===== src/rtl/glb_psum_accum_ctrl_pkg.sv =====
// Shared types and constants for the GLB psum accumulation controller.
package glb_pkg;

  typedef enum logic [1:0] {IDLE, RUN, DRAIN, DONE} state_e;

  localparam int DATA_BW = 16;
  localparam int ADDR_BW = 10;
  localparam int CNT_BW  = 16;
  // Stage 1 valid plus the forward-register valid trailing one cycle behind it.
  localparam int STAGES  = 1;

  localparam logic signed [DATA_BW-1:0] PSUM_MAX = 16'sh7FFF;
  localparam logic signed [DATA_BW-1:0] PSUM_MIN = 16'sh8000;

endpackage


===== src/rtl/glb_psum_accum_ctrl_psum_sat_add.sv =====
// Signed psum adder: widened by one bit, then clamped or wrapped depending on SATURATE.
module psum_sat_add #(
  parameter int DATA_BITWIDTH = 16,
  parameter bit SATURATE      = 1'b1
) (
  input  logic signed [DATA_BITWIDTH-1:0] a_i,
  input  logic signed [DATA_BITWIDTH-1:0] b_i,
  output logic signed [DATA_BITWIDTH-1:0] sum_o,
  output logic                            ovf_o
);

  localparam int W = DATA_BITWIDTH;
  localparam logic signed [W-1:0] SMAX = {1'b0, {(W-1){1'b1}}};
  localparam logic signed [W-1:0] SMIN = {1'b1, {(W-1){1'b0}}};

  logic [W:0] wide;

  always_comb begin
    wide  = {a_i[W-1], a_i} + {b_i[W-1], b_i};
    // Sign bit and the bit above it disagree exactly when the W-bit result overflowed.
    ovf_o = wide[W] ^ wide[W-1];
    sum_o = wide[W-1:0];
    if (SATURATE && ovf_o) sum_o = wide[W] ? SMIN : SMAX;
  end

endmodule


===== src/rtl/glb_psum_accum_ctrl.sv =====
// Read-modify-write sequencer feeding the GLB psum port: read, add, write back,
// with a one-entry forward register covering back-to-back same-address psums.
module glb_psum_accum_ctrl
  import glb_pkg::*;
#(
  parameter int DATA_BITWIDTH = DATA_BW,
  parameter int ADDR_BITWIDTH = ADDR_BW,
  parameter int CNT_BITWIDTH  = CNT_BW,
  parameter bit SATURATE      = 1'b1
) (
  input  logic                     clk,
  input  logic                     reset,
  input  logic                     start,
  input  logic [CNT_BITWIDTH-1:0]  cfg_count,
  input  logic                     in_valid,
  output logic                     in_ready,
  input  logic [ADDR_BITWIDTH-1:0] in_addr,
  input  logic [DATA_BITWIDTH-1:0] in_data,
  input  logic                     in_first,
  output logic                     read_req_psum,
  output logic [ADDR_BITWIDTH-1:0] r_addr_psum,
  input  logic [DATA_BITWIDTH-1:0] r_data_psum,
  output logic                     write_en_psum,
  output logic [ADDR_BITWIDTH-1:0] w_addr_psum,
  output logic [DATA_BITWIDTH-1:0] w_data_psum,
  output logic                     busy,
  output logic                     done,
  output logic                     ovf
);

  state_e                   state_q, state_d;
  logic [CNT_BITWIDTH-1:0]  cnt_q, cnt_d, cfg_q, cfg_d;
  logic                     ovf_q, ovf_d;
  logic [STAGES:0]          vld_pipe_q;
  logic [ADDR_BITWIDTH-1:0] s1_addr_q, fwd_addr_q;
  logic [DATA_BITWIDTH-1:0] s1_data_q, fwd_data_q, old_data, sum;
  logic                     s1_first_q, add_ovf, hs;

  assign in_ready      = (state_q == RUN) && (cnt_q < cfg_q);
  assign hs            = in_valid && in_ready;
  assign read_req_psum = hs && !in_first;
  assign r_addr_psum   = in_addr;

  // The GLB returns stale data when the previous psum writes the same address this cycle.
  always_comb begin
    old_data = r_data_psum;
    if (s1_first_q)
      old_data = '0;
    else if (vld_pipe_q[1] && (fwd_addr_q == s1_addr_q))
      old_data = fwd_data_q;
  end

  psum_sat_add #(
    .DATA_BITWIDTH (DATA_BITWIDTH),
    .SATURATE      (SATURATE)
  ) u_add (
    .a_i   (old_data),
    .b_i   (s1_data_q),
    .sum_o (sum),
    .ovf_o (add_ovf)
  );

  assign write_en_psum = vld_pipe_q[0];
  assign w_addr_psum   = s1_addr_q;
  assign w_data_psum   = vld_pipe_q[0] ? sum : '0;
  assign busy          = (state_q == RUN) || (state_q == DRAIN);
  assign done          = (state_q == DONE);
  assign ovf           = ovf_q;

  always_comb begin
    state_d = state_q;
    cnt_d   = cnt_q;
    cfg_d   = cfg_q;
    ovf_d   = ovf_q;
    case (state_q)
      IDLE: if (start) begin
        cfg_d   = cfg_count;
        cnt_d   = '0;
        ovf_d   = 1'b0;
        state_d = (cfg_count == '0) ? DONE : RUN;
      end
      RUN: begin
        if (hs) cnt_d = cnt_q + CNT_BITWIDTH'(1);
        if (cnt_q == cfg_q) state_d = DRAIN;
      end
      DRAIN: if (!vld_pipe_q[0]) state_d = DONE;
      DONE:  state_d = IDLE;
      default: state_d = IDLE;
    endcase
    if (vld_pipe_q[0] && add_ovf) ovf_d = 1'b1;
  end

  always_ff @(posedge clk or negedge reset) begin
    if (!reset) begin
      state_q <= IDLE;
      cnt_q   <= '0;
      cfg_q   <= '0;
      ovf_q   <= 1'b0;
    end else begin
      state_q <= state_d;
      cnt_q   <= cnt_d;
      cfg_q   <= cfg_d;
      ovf_q   <= ovf_d;
    end
  end

  always_ff @(posedge clk or negedge reset) begin
    if (!reset) begin
      vld_pipe_q <= '0;
      s1_addr_q  <= '0;
      s1_data_q  <= '0;
      s1_first_q <= 1'b0;
      fwd_addr_q <= '0;
      fwd_data_q <= '0;
    end else begin
      vld_pipe_q <= {vld_pipe_q[STAGES-1:0], hs};
      if (hs) begin
        s1_addr_q  <= in_addr;
        s1_data_q  <= in_data;
        s1_first_q <= in_first;
      end
      if (vld_pipe_q[0]) begin
        fwd_addr_q <= s1_addr_q;
        fwd_data_q <= sum;
      end
    end
  end

endmodule


===== config.mk =====
export PLATFORM = asap7
export DESIGN_NAME = glb_psum_accum_ctrl
export DESIGN_NICKNAME = d
export VERILOG_FILES = /design/src/rtl/glb_psum_accum_ctrl_pkg.sv /design/src/rtl/glb_psum_accum_ctrl_psum_sat_add.sv /design/src/rtl/glb_psum_accum_ctrl.sv
export SDC_FILE = /design/constraint.sdc
export NUM_CORES = 1
export LEC_CHECK = 0
export BUFFER_PORTS_ARGS = -buffer_cell BUFx2_ASAP7_75t_R
export CAP_MARGIN = 20
export CORE_ASPECT_RATIO = 0.7
export CORE_MARGIN = 3
export CORE_UTILIZATION = 60
export CORNER = BC
export CTS_BUF_LIST = BUFx8_ASAP7_75t_R
export DETAILED_ROUTE_END_ITERATION = 10
export HOLD_SLACK_MARGIN = 10.0
export PLACE_DENSITY = 0.85
export SYNTH_ARGS = -nofsm -noshare
export SYNTH_HDL_FRONTEND = slang
export SYNTH_SLANG_ARGS = --single-unit

===== constraint.sdc =====
# times in ps, capacitances in fF
create_clock -name clk -period 580 [get_ports clk]
set_clock_uncertainty 20 [all_clocks]
set_input_delay 0 -clock clk [delete_from_list [all_inputs] [get_ports clk]]
set_output_delay 0 -clock clk [all_outputs]
set_load 5 [all_outputs]

==> results of run 1 <==
through the flow:
stage | hold slack, ps | cell area [µm²] | util | setup WS [ps] | TNS [ps]
detailed placement | -6.69 | 102 | 0.695 | 22.6 | 0
floorplan | -36.9 | 94.4 | - | 31.5 | 0
finish | 11.1 | 125 | 0.856 | -4.87 | -4.87
CTS | -14.8 | 119 | 0.815 | -1.10 | -1.10
global route | 11.1 | 125 | 0.856 | -13.0 | -22.1
global placement | -7.81 | 102 | 0.695 | 35.3 | 0
cell type report:
| cell class | count | area (µm²) |
|---|---|---|
| Clock buffer | 11 | 1.92 |
| Clock inverter | 5 | 0.350 |
| Fill cell | 500 | 21.0 |
| Inverter | 66 | 2.96 |
| Multi-Input combinational cell | 473 | 51.2 |
| Sequential cell | 90 | 34.1 |
| Tap cell | 74 | 2.16 |
| Tie cell | 90 | 3.94 |
| Timing Repair Buffer | 382 | 28.5 |
sequential cells by signal, indices dropped and copies added, names as in the netlist:
name / flops
cfg_q: 16
vld_pipe_q: 2
fwd_addr_q: 10
s1_first_q: 1
w_addr_psum: 10
ovf: 1
state_q: 2
fwd_data_q: 16
s1_data_q: 16
cnt_q: 16
path summary, 6_finish.rpt:
kind	from	endpoint	slack, ps	cells past startpoint
max in group asynchronous	reset	cfg_q[8]	473	6
setup / recovery	fwd_addr_q[6]	w_data_psum[12]	-5	21
setup reg to reg	w_addr_psum[8]	fwd_data_q[14]	37	22
min in group asynchronous	reset	fwd_data_q[10]	13	7
hold reg to reg	cnt_q[3]	cnt_q[3]	25	1
hold / removal	cfg_count[2]	cfg_q[2]	11	7
synth_stat cells, types with 4 or more instances:
master,number
OA211x2,6
AND4x1,7
XNOR2x2,15
MAJx2,12
OR5x1,11
OA21x2,57
AO32x1,8
NOR2x1,38
AND3x1,18
BUFx2,36
OR4x1,15
OA31x2,4
OAI21x1,17
NAND3x1,4
OR2x2,13
AO22x1,5
XOR2x2,10
OR3x1,23
AO21x1,82
AO221x1,6
DFFASRHQNx1,90
NAND2x1,41
AND2x2,35
INVx1,64
AOI21x1,6
XNOR2x1,9
worst reg2reg max path: stages (launching register included):
cell         delay, ps
DFFASRHQNx1         48
XNOR2x1             22
OAI21x1             20
OR3x4               44
BUFx3               23
OR3x1               22
AO21x1              23
AND2x2              25
NAND2x1             15
OA31x2              26
OA21x2              20
MAJx2               19
MAJx2               21
FAx1                35
BUFx3               19
BUFx3               14
NOR2x1              14
NOR2x1              18
NAND2x1             12
OR3x1               22
AND3x1              18
NAND3x2             16
AO21x2              14
timing repair:
action                                  CTS  global route
pin swaps                                 6            19
endpoints found under the setup margin    2             2
setup buffers                             8            14
hold buffers                            189            59
hold endpoints to repair                 75            29
resized for setup                         8            10
gates cloned                              4             0
placed cells by master (no fill, tap or decap), types with 15 or more instances in the layout:
cell	netlist	routed
XNOR2x2	15	15
NOR2x1	38	37
BUFx3	2	29
BUFx2	36	350
AND2x2	35	33
DFFASRHQNx1	90	90
AO21x1	82	80
OA21x2	57	57
AND3x1	18	18
OR3x1	23	23
NAND2x1	41	41
TIEHIx1	1	90
INVx1	64	63
OAI21x1	17	17
metal layers:
metal / global-route usage / part of all wire / vias to the layer above / wire length, µm
M4: 0.0453 / 0.19 / 182 / 604
M3: 0.189 / 0.47 / 1242 / 1530
M1: - / - / 3096 / -
M5: 0.0360 / 0.060 / 10 / 192
M2: 0.206 / 0.28 / 4791 / 890
M7: 0 / 0 / - / 0
M6: 0 / 0.0025 / 0 / 8
cell families after synthesis:
kind of cell / after synthesis
adder cells (fa/ha/maj): 14
buffers and inverters: 107
flip-flops: 90
AO/OA/AOI/OAI: 207
other: 1
AND/OR/NAND/NOR: 214
XOR/XNOR: 34
power groups by stage:
stage / logic [mW] / clock network [mW] / registers [mW]
finish: 1.33 / 0.177 / 0.490
global route: 1.36 / 0.182 / 0.493
CTS: 1.22 / 0.176 / 0.482
detailed placement: 1.09 / 0 / 0.487
global placement: 1.07 / 0 / 0.484
floorplan: 0.945 / 0 / 0.459
==> results.json, run 1 <==
{
  "leakage_nw": 69.7,
  "violations": "setup timing",
  "cts_sinks": 90,
  "fin_nets": 1177,
  "hold_viol": 0,
  "period_minus_slack_ps": 585,
  "synthSimpleGateAreaFrac": 0.226,
  "die_w_um": 20.7,
  "yosys.area_share.xor_xnor": 0.0617,
  "tightest_slew_ps": 210,
  "coreArea_um2": 146,
  "p_clk_frac": 0.088,
  "grt_pass1_wl_um": 4200,
  "antenna_cells": 0,
  "cp.required_ps": 560,
  "cp_max_fo": 6,
  "endpoint_kind": "primary output",
  "drv_slew": 0,
  "io_pins": 105,
  "syn2layout_area_growth_pct": 38.2,
  "critPathBufInv": 4,
  "placedCellCount": 901,
  "maxCapViolCount": 0,
  "critPathMostFrequentCell": "OA21x2",
  "io_buffers": 104,
  "status": "finished, violations left",
  "fin_crit_sh": 1.01,
  "max_slew_margin": 0.342,
  "clockBufferDepth": 2,
  "pwr-share-seq": 0.245,
  "finalWorstSetupSlack_ps": -4.87,
  "worst_path_dominant_cell_family": "simple AND/OR/NAND/NOR gates",
  "hpwl_um": 1830,
  "final_antenna_net_count": 0,
  "drc": 0,
  "internal_power_mw": 1.12,
  "ctsRootBufferMaster": "BUFx8",
  "clkLatencyLatePin_ps": 43,
  "drtIter0Drc": 294,
  "synth-async-reset-ratio": 1.00,
  "start_util": 0.619,
  "ys_top_cells_by_area": "DFFASRHQNx1 (38%), AO21x1 (7.9%), OA21x2 (6.4%)",
  "fin_cells": 1191,
  "finalSetupViolations": 1,
  "ys_ff_latch": 90,
  "grt_usage": 0.0975,
  "wl_per_cell_um": 2.71,
  "cpPeakStageDelay_ps": 49,
  "yosysTopAreaCell": "DFFASRHQNx1",
  "ys.flop_type": "DFFASRHQNx1",
  "fp.dieH_um": 16.3,
  "cts_inserted_buffers": 9,
  "power_frac_comb": 0.666,
  "grt_max_degree": 70,
  "place_congestion": 0.624,
  "p_sw_frac": 0.441,
  "dieArea_um2": 337,
  "drive_gt1_frac": 0.517,
  "vias": 9321,
  "cts.clk_slew.worst_paths_ps": 14,
  "yosys.area.top_type_share": 0.377,
  "synth_area_per_cell_um2": 0.136,
  "syn_area_um2": 90.5,
  "ctsHtreeMaxLevel": 3,
  "avgViaCountPerCell": 7.83,
  "tritoncts": "done",
  "grt_pass1_vias": 7687,
  "drt_wl_total_um": 3230,
  "path_class": "reg -> out",
  "crit_path_start_kind": "flip-flop",
  "ir_drop_mv": 6.77,
  "yosysWarnings": 1,
  "hold_class": "in -> reg",
  "synth_comb_area_leader": "compound AO/OA/AOI/OAI gates",
  "clock.fmax_ghz": 1.71,
  "p_switching_uw": 883,
  "synth_compound_area_frac": 0.245,
  "ys_types": 48,
  "synthCells": 667,
  "power_mw": 2.00,
  "ys_seq_area_frac": 0.377,
  "worstPathCellList": "XNOR2x1 -> AND4x2 -> NAND3x1 -> OR5x1 -> OA21x2 -> OA21x2 -> AND2x2 -> AO21x2 -> OA21x2 -> MAJx2 -> MAJx2 -> FAx1 -> BUFx3 -> XNOR2x2 -> NOR2x2 -> INVx2 -> BUFx3 -> NOR3x1 -> OR5x1 -> OR2x2 -> BUFx6f",
  "power_density_nw_per_um2": 16000,
  "slowest_stage": "DFFASRHQNx1",
  "grt_overflow_total": 0,
  "std_cell_rows": 37,
  "rsz0062_at_grt": "yes",
  "crit_arrival_ps": 565,
  "first_pass_iters": 5,
  "synth-adder-area-share": 0.0219
}
Note: power is estimated with default switching activity, not from simulation.
==> run 2, diff against run 1 <==
--- a/config.mk
+++ b/config.mk
@@ -7,14 +7,16 @@
 export LEC_CHECK = 0
 export BUFFER_PORTS_ARGS = -buffer_cell BUFx2_ASAP7_75t_R
 export CAP_MARGIN = 20
+export CELL_PAD_IN_SITES_DETAIL_PLACEMENT = 1
+export CELL_PAD_IN_SITES_GLOBAL_PLACEMENT = 1
 export CORE_ASPECT_RATIO = 0.7
 export CORE_MARGIN = 3
-export CORE_UTILIZATION = 60
+export CORE_UTILIZATION = 47
 export CORNER = BC
 export CTS_BUF_LIST = BUFx8_ASAP7_75t_R
 export DETAILED_ROUTE_END_ITERATION = 10
 export HOLD_SLACK_MARGIN = 10.0
-export PLACE_DENSITY = 0.85
+export PLACE_DENSITY_LB_ADDON = 0.1
 export SYNTH_ARGS = -nofsm -noshare
 export SYNTH_HDL_FRONTEND = slang
 export SYNTH_SLANG_ARGS = --single-unit
==> run 2 against run 1 <==
Effect of this change: the run still ends with setup timing unresolved; utilization down 17 points; power up 1.7%; sequential share of layout area down 0.55 points; clock-buffer cell count down 2; hold slack worse by 0.34 ps; critical endpoint unchanged; largest power group unchanged.
==> results.json, run 2 (synthesis gave the netlist of run 1 again) <==
{
  "rsz0062_at_grt": "yes",
  "clkLatencyLatePin_ps": 45,
  "std_cell_rows": 42,
  "hpwl_um": 2040,
  "violations": "setup timing",
  "dieArea_um2": 398,
  "place_congestion": 0.577,
  "cts.clk_slew.worst_paths_ps": 16,
  "status": "finished, violations left",
  "wl_per_cell_um": 2.98,
  "final_area_um2": 128,
  "drt_wl_total_um": 3640,
  "ir_drop_mv": 8.00,
  "cts_inserted_buffers": 9,
  "placed_area_um2": 102,
  "drive_gt1_frac": 0.532,
  "avgViaCountPerCell": 7.58,
  "p_sw_frac": 0.445,
  "ctsHtreeMaxLevel": 3,
  "crit_arrival_ps": 565,
  "grt_pass1_wl_um": 4650,
  "endpoint_kind": "primary output",
  "fp.dieH_um": 17.6,
  "die_w_um": 22.6,
  "final_common_cell": "BUFx2",
  "finalWorstSetupSlack_ps": -4.87,
  "cp_max_fo": 5,
  "cp.required_ps": 560,
  "tritoncts": "done",
  "io_buffers": 104,
  "clockBufferDepth": 2,
  "drc": 0,
  "grt_pass1_vias": 8031,
  "vias": 9270,
  "start_util": 0.483,
  "pwr-share-seq": 0.244,
  "power_density_nw_per_um2": 15900,
  "m4WireLength_um": 504,
  "syn2layout_area_growth_pct": 41.1,
  "hold_class": "in -> reg",
  "layout_common_cells": "BUFx2 (355), DFFASRHQNx1 (90), TIEHIx1 (90), AO21x1 (78), INVx1 (63)",
  "path_class": "reg -> out",
  "ctsRootBufferMaster": "BUFx8",
  "first_pass_iters": 4,
  "clock.fmax_ghz": 1.71,
  "fin_nets": 1199,
  "crit_path_start_kind": "flip-flop",
  "coreArea_um2": 187,
  "grt_overflow_total": 0,
  "hold_viol": 0,
  "fin_crit_sh": 1.01,
  "dr_wl_m3_um": 1800,
  "m2_length_um": 1180,
  "finalSetupViolations": 1,
  "power_frac_comb": 0.672,
  "maxCapViolCount": 0,
  "leakage_nw": 72.5,
  "drv_slew": 0,
  "p_switching_uw": 905,
  "period_minus_slack_ps": 585,
  "internal_power_mw": 1.13,
  "cts_sinks": 90,
  "p_clk_frac": 0.084,
  "grt_max_degree": 54,
  "max_slew_margin": 0.355,
  "tightest_slew_ps": 206,
  "grt_usage": 0.0930,
  "drtIter0Drc": 235,
  "io_pins": 105,
  "final_antenna_net_count": 0,
  "power_mw": 2.03,
  "antenna_cells": 0
}
-- run 2: path summary, 6_finish.rpt --
kind / start / endpoint / slack, ps / depth (start not counted)
min in group asynchronous: reset / state_q[1] / 21 / 6
setup / recovery: w_addr_psum[4] / w_data_psum[12] / -5 / 22
hold reg to reg: cnt_q[3] / cnt_q[3] / 21 / 1
max in group asynchronous: reset / fwd_addr_q[2] / 462 / 7
setup reg to reg: w_addr_psum[4] / fwd_data_q[12] / 44 / 21
hold / removal: in_data[14] / s1_data_q[14] / 11 / 7
-- run 2: per-layer routing --
metal / vias to the layer above / track usage
M7: - / 0
M6: 0 / 0
M5: 6 / 0.0213
M4: 119 / 0.0282
M3: 893 / 0.193
M2: 5112 / 0.206
M1: 3140 / -
-- run 2: power by group through the flow --
stage / Sequential (mW) / Combinational [mW] / Clock [mW]
after CTS: 0.486 / 1.27 / 0.170
after global placement: 0.489 / 1.08 / 0
final: 0.495 / 1.37 / 0.171
after detailed placement: 0.491 / 1.10 / 0
after global routing: 0.499 / 1.41 / 0.177
after floorplan: 0.459 / 0.945 / 0
-- run 2: through the flow --
stage | setup slack, ps | util | setup TNS (ps) | hold slack (ps) | instances
6_report | -4.87 | 0.682 | -4.87 | 10.7 | 1223
4_1_cts | 1.08 | 0.649 | 0 | -16.2 | 1151
2_1_floorplan | 31.5 | - | 0 | -36.9 | 756
5_1_grt | -15.6 | 0.682 | -20.7 | 10.3 | 1223
3_3_place_gp | 25.8 | 0.545 | 0 | -4.64 | 913
3_5_place_dp | 17.2 | 0.545 | 0 | -4.52 | 913
-- run 2: timing repair --
action | 4_1_cts | 5_1_grt
hold buffers | 193 | 59
pin swaps | 14 | 11
endpoints found under the setup margin | 4 | 4
cloned | 2 | 0
endpoints found under the hold margin | 95 | 28
setup buffers | 27 | 13
gates resized for setup | 13 | 12
-- run 2: final cells by class --
type	count	area (µm²)
clock buffer	9	1.57
clock inverter	7	0.539
fill	1584	59.6
inverter	66	2.97
multi-input combinational	471	51.4
sequential	90	34.1
tap	84	2.45
tie	90	3.94
timing repair buffer	406	30.7
-- run 2: critical path: stages, from the launching register on --
cell and delay (ps):
DFFASRHQNx1 47, XNOR2x2 26, AND4x2 38, NAND3x2 17, BUFx6f 18, OR5x1 38
OA21x2 20, OA21x2 15, AND2x2 14, AO21x2 20, OA21x2 20, MAJx2 21
MAJx2 23, FAx1 39, BUFx3 18, XNOR2x2 24, NOR2x2 11, INVx2 12
BUFx3 15, NOR3x1 9, OR5x1 33, OR2x2 20, BUFx6f 14
==> run 3, diff against run 2 <==
--- a/config.mk
+++ b/config.mk
@@ -19,4 +19,6 @@
 export PLACE_DENSITY_LB_ADDON = 0.1
 export SYNTH_ARGS = -nofsm -noshare
 export SYNTH_HDL_FRONTEND = slang
+export SYNTH_HIERARCHICAL = 1
+export SYNTH_MINIMUM_KEEP_SIZE = 0
 export SYNTH_SLANG_ARGS = --single-unit
==> run 3 against run 2 <==
Effect of this change: utilization down 2.7 points; cell count down 3.4%; critical endpoint is now w_data_psum[0]; sequential power down 4.0%; critical path type unchanged; the run now ends clean; hold slack worse by 0.26 ps; combinational power down 20%.
==> results.json, run 3 <==
{
  "status": "finished clean",
  "hold_class": "in -> reg",
  "final_antenna_net_count": 0,
  "ys_types": 46,
  "grt_pass1_wl_um": 4040,
  "syn2layout_area_growth_pct": 35.6,
  "p_clk_frac": 0.099,
  "clock.fmax_ghz": 1.77,
  "syn_area_um2": 90.4,
  "dr_wl_m3_um": 1510,
  "hpwl_um": 1770,
  "crit_arrival_ps": 546,
  "crit_path_start_kind": "flip-flop",
  "endpoint_kind": "primary output",
  "layout_common_cells": "BUFx2 (342), AO21x1 (109), DFFASRHQNx1 (90), TIEHIx1 (90), INVx1 (83)",
  "r2r_cells": 21,
  "busiest_layer": "M2",
  "cts_inserted_buffers": 9,
  "m4WireLength_um": 333,
  "yosysTopAreaCell": "DFFASRHQNx1",
  "grt_overflow_total": 0,
  "p_switching_uw": 719,
  "ys_ff_latch": 90,
  "io_pins": 105,
  "startpoint": "fwd_addr_q[5]",
  "fin_nets": 1157,
  "grt_usage": 0.0782,
  "worstReg2RegStart": "fwd_addr_q[5]",
  "maxCapViolCount": 0,
  "dieArea_um2": 397,
  "clkLatencyLatePin_ps": 45,
  "start_util": 0.482,
  "drt_wl_total_um": 2990,
  "grt_max_degree": 72,
  "tightest_slew_ps": 163,
  "ctsHtreeMaxLevel": 3,
  "synth-async-reset-ratio": 1.00,
  "first_pass_iters": 5,
  "power_density_nw_per_um2": 14200,
  "m3_usage": 0.154,
  "synthCells": 679,
  "use_m4": 0.0276,
  "vias": 8351,
  "ys.flop_type": "DFFASRHQNx1",
  "std_cell_rows": 42,
  "drive_gt1_frac": 0.490,
  "yosys-top-cells-count": "AO21x1 (109), DFFASRHQNx1 (90), INVx1 (83), AND2x2 (51), NOR2x1 (50)",
  "use_m2": 0.174,
  "io_buffers": 104,
  "power_frac_comb": 0.629,
  "drtIter0Drc": 200,
  "die_w_um": 22.6,
  "yosysWarnings": 33,
  "drv_slew": 0,
  "ctsRootBufferMaster": "BUFx8",
  "path_class": "reg -> out",
  "m2_length_um": 1010,
  "placed_area_um2": 101,
  "hold_viol": 0,
  "yosys.area.top_type_share": 0.377,
  "ir_drop_mv": 8.84,
  "tritoncts": "done",
  "avgViaCountPerCell": 7.07,
  "cts.clk_slew.worst_paths_ps": 18,
  "drc": 0,
  "antenna_cells": 0,
  "clockBufferDepth": 2,
  "fill_cells": 1554,
  "cts_sinks": 90,
  "max_slew_margin": 0.490,
  "finalSetupViolations": 0,
  "ys_seq_area_frac": 0.377,
  "final_area_um2": 123,
  "r2r-end": "fwd_data_q[13]",
  "leakage_nw": 66.8,
  "r2r_slack_ps": 49,
  "hold_depth": 7,
  "fp.dieH_um": 17.6,
  "grt_pass1_vias": 7542,
  "cp.required_ps": 560,
  "coreArea_um2": 187,
  "post-route-util": 0.654,
  "fin_crit_sh": 0.976,
  "period_minus_slack_ps": 566,
  "pwr-share-seq": 0.272,
  "hold_path.startpoint": "cfg_count[7]",
  "ys_top_cells_by_area": "DFFASRHQNx1 (38%), AO21x1 (11%), XOR2x2 (5.7%)",
  "yosysMostFrequentCell": "AO21x1",
  "place_congestion": 0.552,
  "synth_area_per_cell_um2": 0.133,
  "cp_max_fo": 16,
  "p_sw_frac": 0.412,
  "wl_per_cell_um": 2.53,
  "final_common_cell": "BUFx2",
  "internal_power_mw": 1.03,
  "whs_endpoint": "cfg_q[7]"
}
==> run 3: changes by cell type after synthesis, sizes merged, moves of 9 or more <==
cell and change:
OA211 +9, AND3 +17, OAI21 -9, OA21 -37, XNOR2 -11, NOR2 +12
NAND2 -25, INV +18, AND2 +16, XOR2 +23, AO21 +26, OR3 -17
==> run 3: cells by family after synthesis <==
| group | synth area share |
|---|---|
| compound gates | 0.244 |
| simple gates | 0.196 |
| buf+inv | 0.0805 |
| flops | 0.377 |
| xor+xnor | 0.0823 |
| fa+ha+maj | 0.0190 |
| other cells | 0.000484 |
==> run 3: critical path, stage by stage (launching register included) <==
cell         delay [ps]
DFFASRHQNx1          48
XOR2x2               24
OR4x1                25
OR5x1                33
OR4x1                29
BUFx3                18
BUFx4                29
AO21x1               20
AND2x2               18
AO21x1               17
OA21x2               20
AOI211x1             18
OA21x2               22
NOR2x1               11
AO32x1               28
FAx1                 35
BUFx3                20
NAND2x1              13
BUFx6f               18
OA21x2               17
AND2x2               15
BUFx2                20
==> run 3: worst max-delay path by stage <==
stage	endpoint	slack, ps	cells past startpoint
after floorplan	fwd_data_q[11]	47	20
after global placement	fwd_data_q[11]	32	18
after detailed placement	fwd_data_q[11]	22	18
after CTS	w_data_psum[11]	11	20
after global routing	w_data_psum[13]	-3	21
final	w_data_psum[0]	14	21
==> run 3: stage by stage <==
stage | cells | hold slack [ps] | total power, mW | setup TNS (ps) | setup slack (ps)
after global routing | 1181 | 11.2 | 1.80 | -12.6 | -2.83
after floorplan | 768 | -36.9 | 1.29 | 0 | 47.2
after CTS | 1126 | -15.4 | 1.70 | 0 | 11.3
after global placement | 916 | -10.6 | 1.41 | 0 | 32.3
after detailed placement | 916 | -9.67 | 1.42 | 0 | 22.5
final | 1181 | 10.5 | 1.75 | 0 | 13.7
==> run 3: area by class of cell <==
class / instances / area (µm²) / share of cell area
Multi-Input combinational cell: 457 / 49.0 / 0.399
Sequential cell: 90 / 34.1 / 0.278
Timing Repair Buffer: 360 / 27.1 / 0.221
Tie cell: 90 / 3.94 / 0.0321
Inverter: 84 / 3.69 / 0.0301
Tap cell: 84 / 2.45 / 0.0200
Clock buffer: 9 / 1.57 / 0.0128
Clock inverter: 7 / 0.816 / 0.00666
==> run 3: power by group through the flow <==
| stage | clock, mW | combinational, mW | sequential [mW] |
|---|---|---|---|
| finish | 0.172 | 1.10 | 0.475 |
| CTS | 0.173 | 1.05 | 0.477 |
| global route | 0.179 | 1.14 | 0.481 |
| global placement | 0 | 0.928 | 0.478 |
| detailed placement | 0 | 0.937 | 0.481 |
| floorplan | 0 | 0.851 | 0.437 |
==> run 3: timing repair <==
| action | 4_1_cts | 5_1_grt |
|---|---|---|
| hold buffers | 190 | 50 |
| endpoints found under the setup margin | 15 | 15 |
| pin swaps | 2 | 6 |
| resized for setup | 0 | 5 |
| endpoints found under the hold margin | 76 | 61 |
| setup buffers | 4 | 2 |
| cloned | 0 | 1 |
==> run 3: metal layers <==
layer,vias up,part of all wire
M2,4637,0.34
M3,588,0.51
M7,-,0
M4,94,0.11
M5,0,0.043
M6,0,0
M1,3032,-
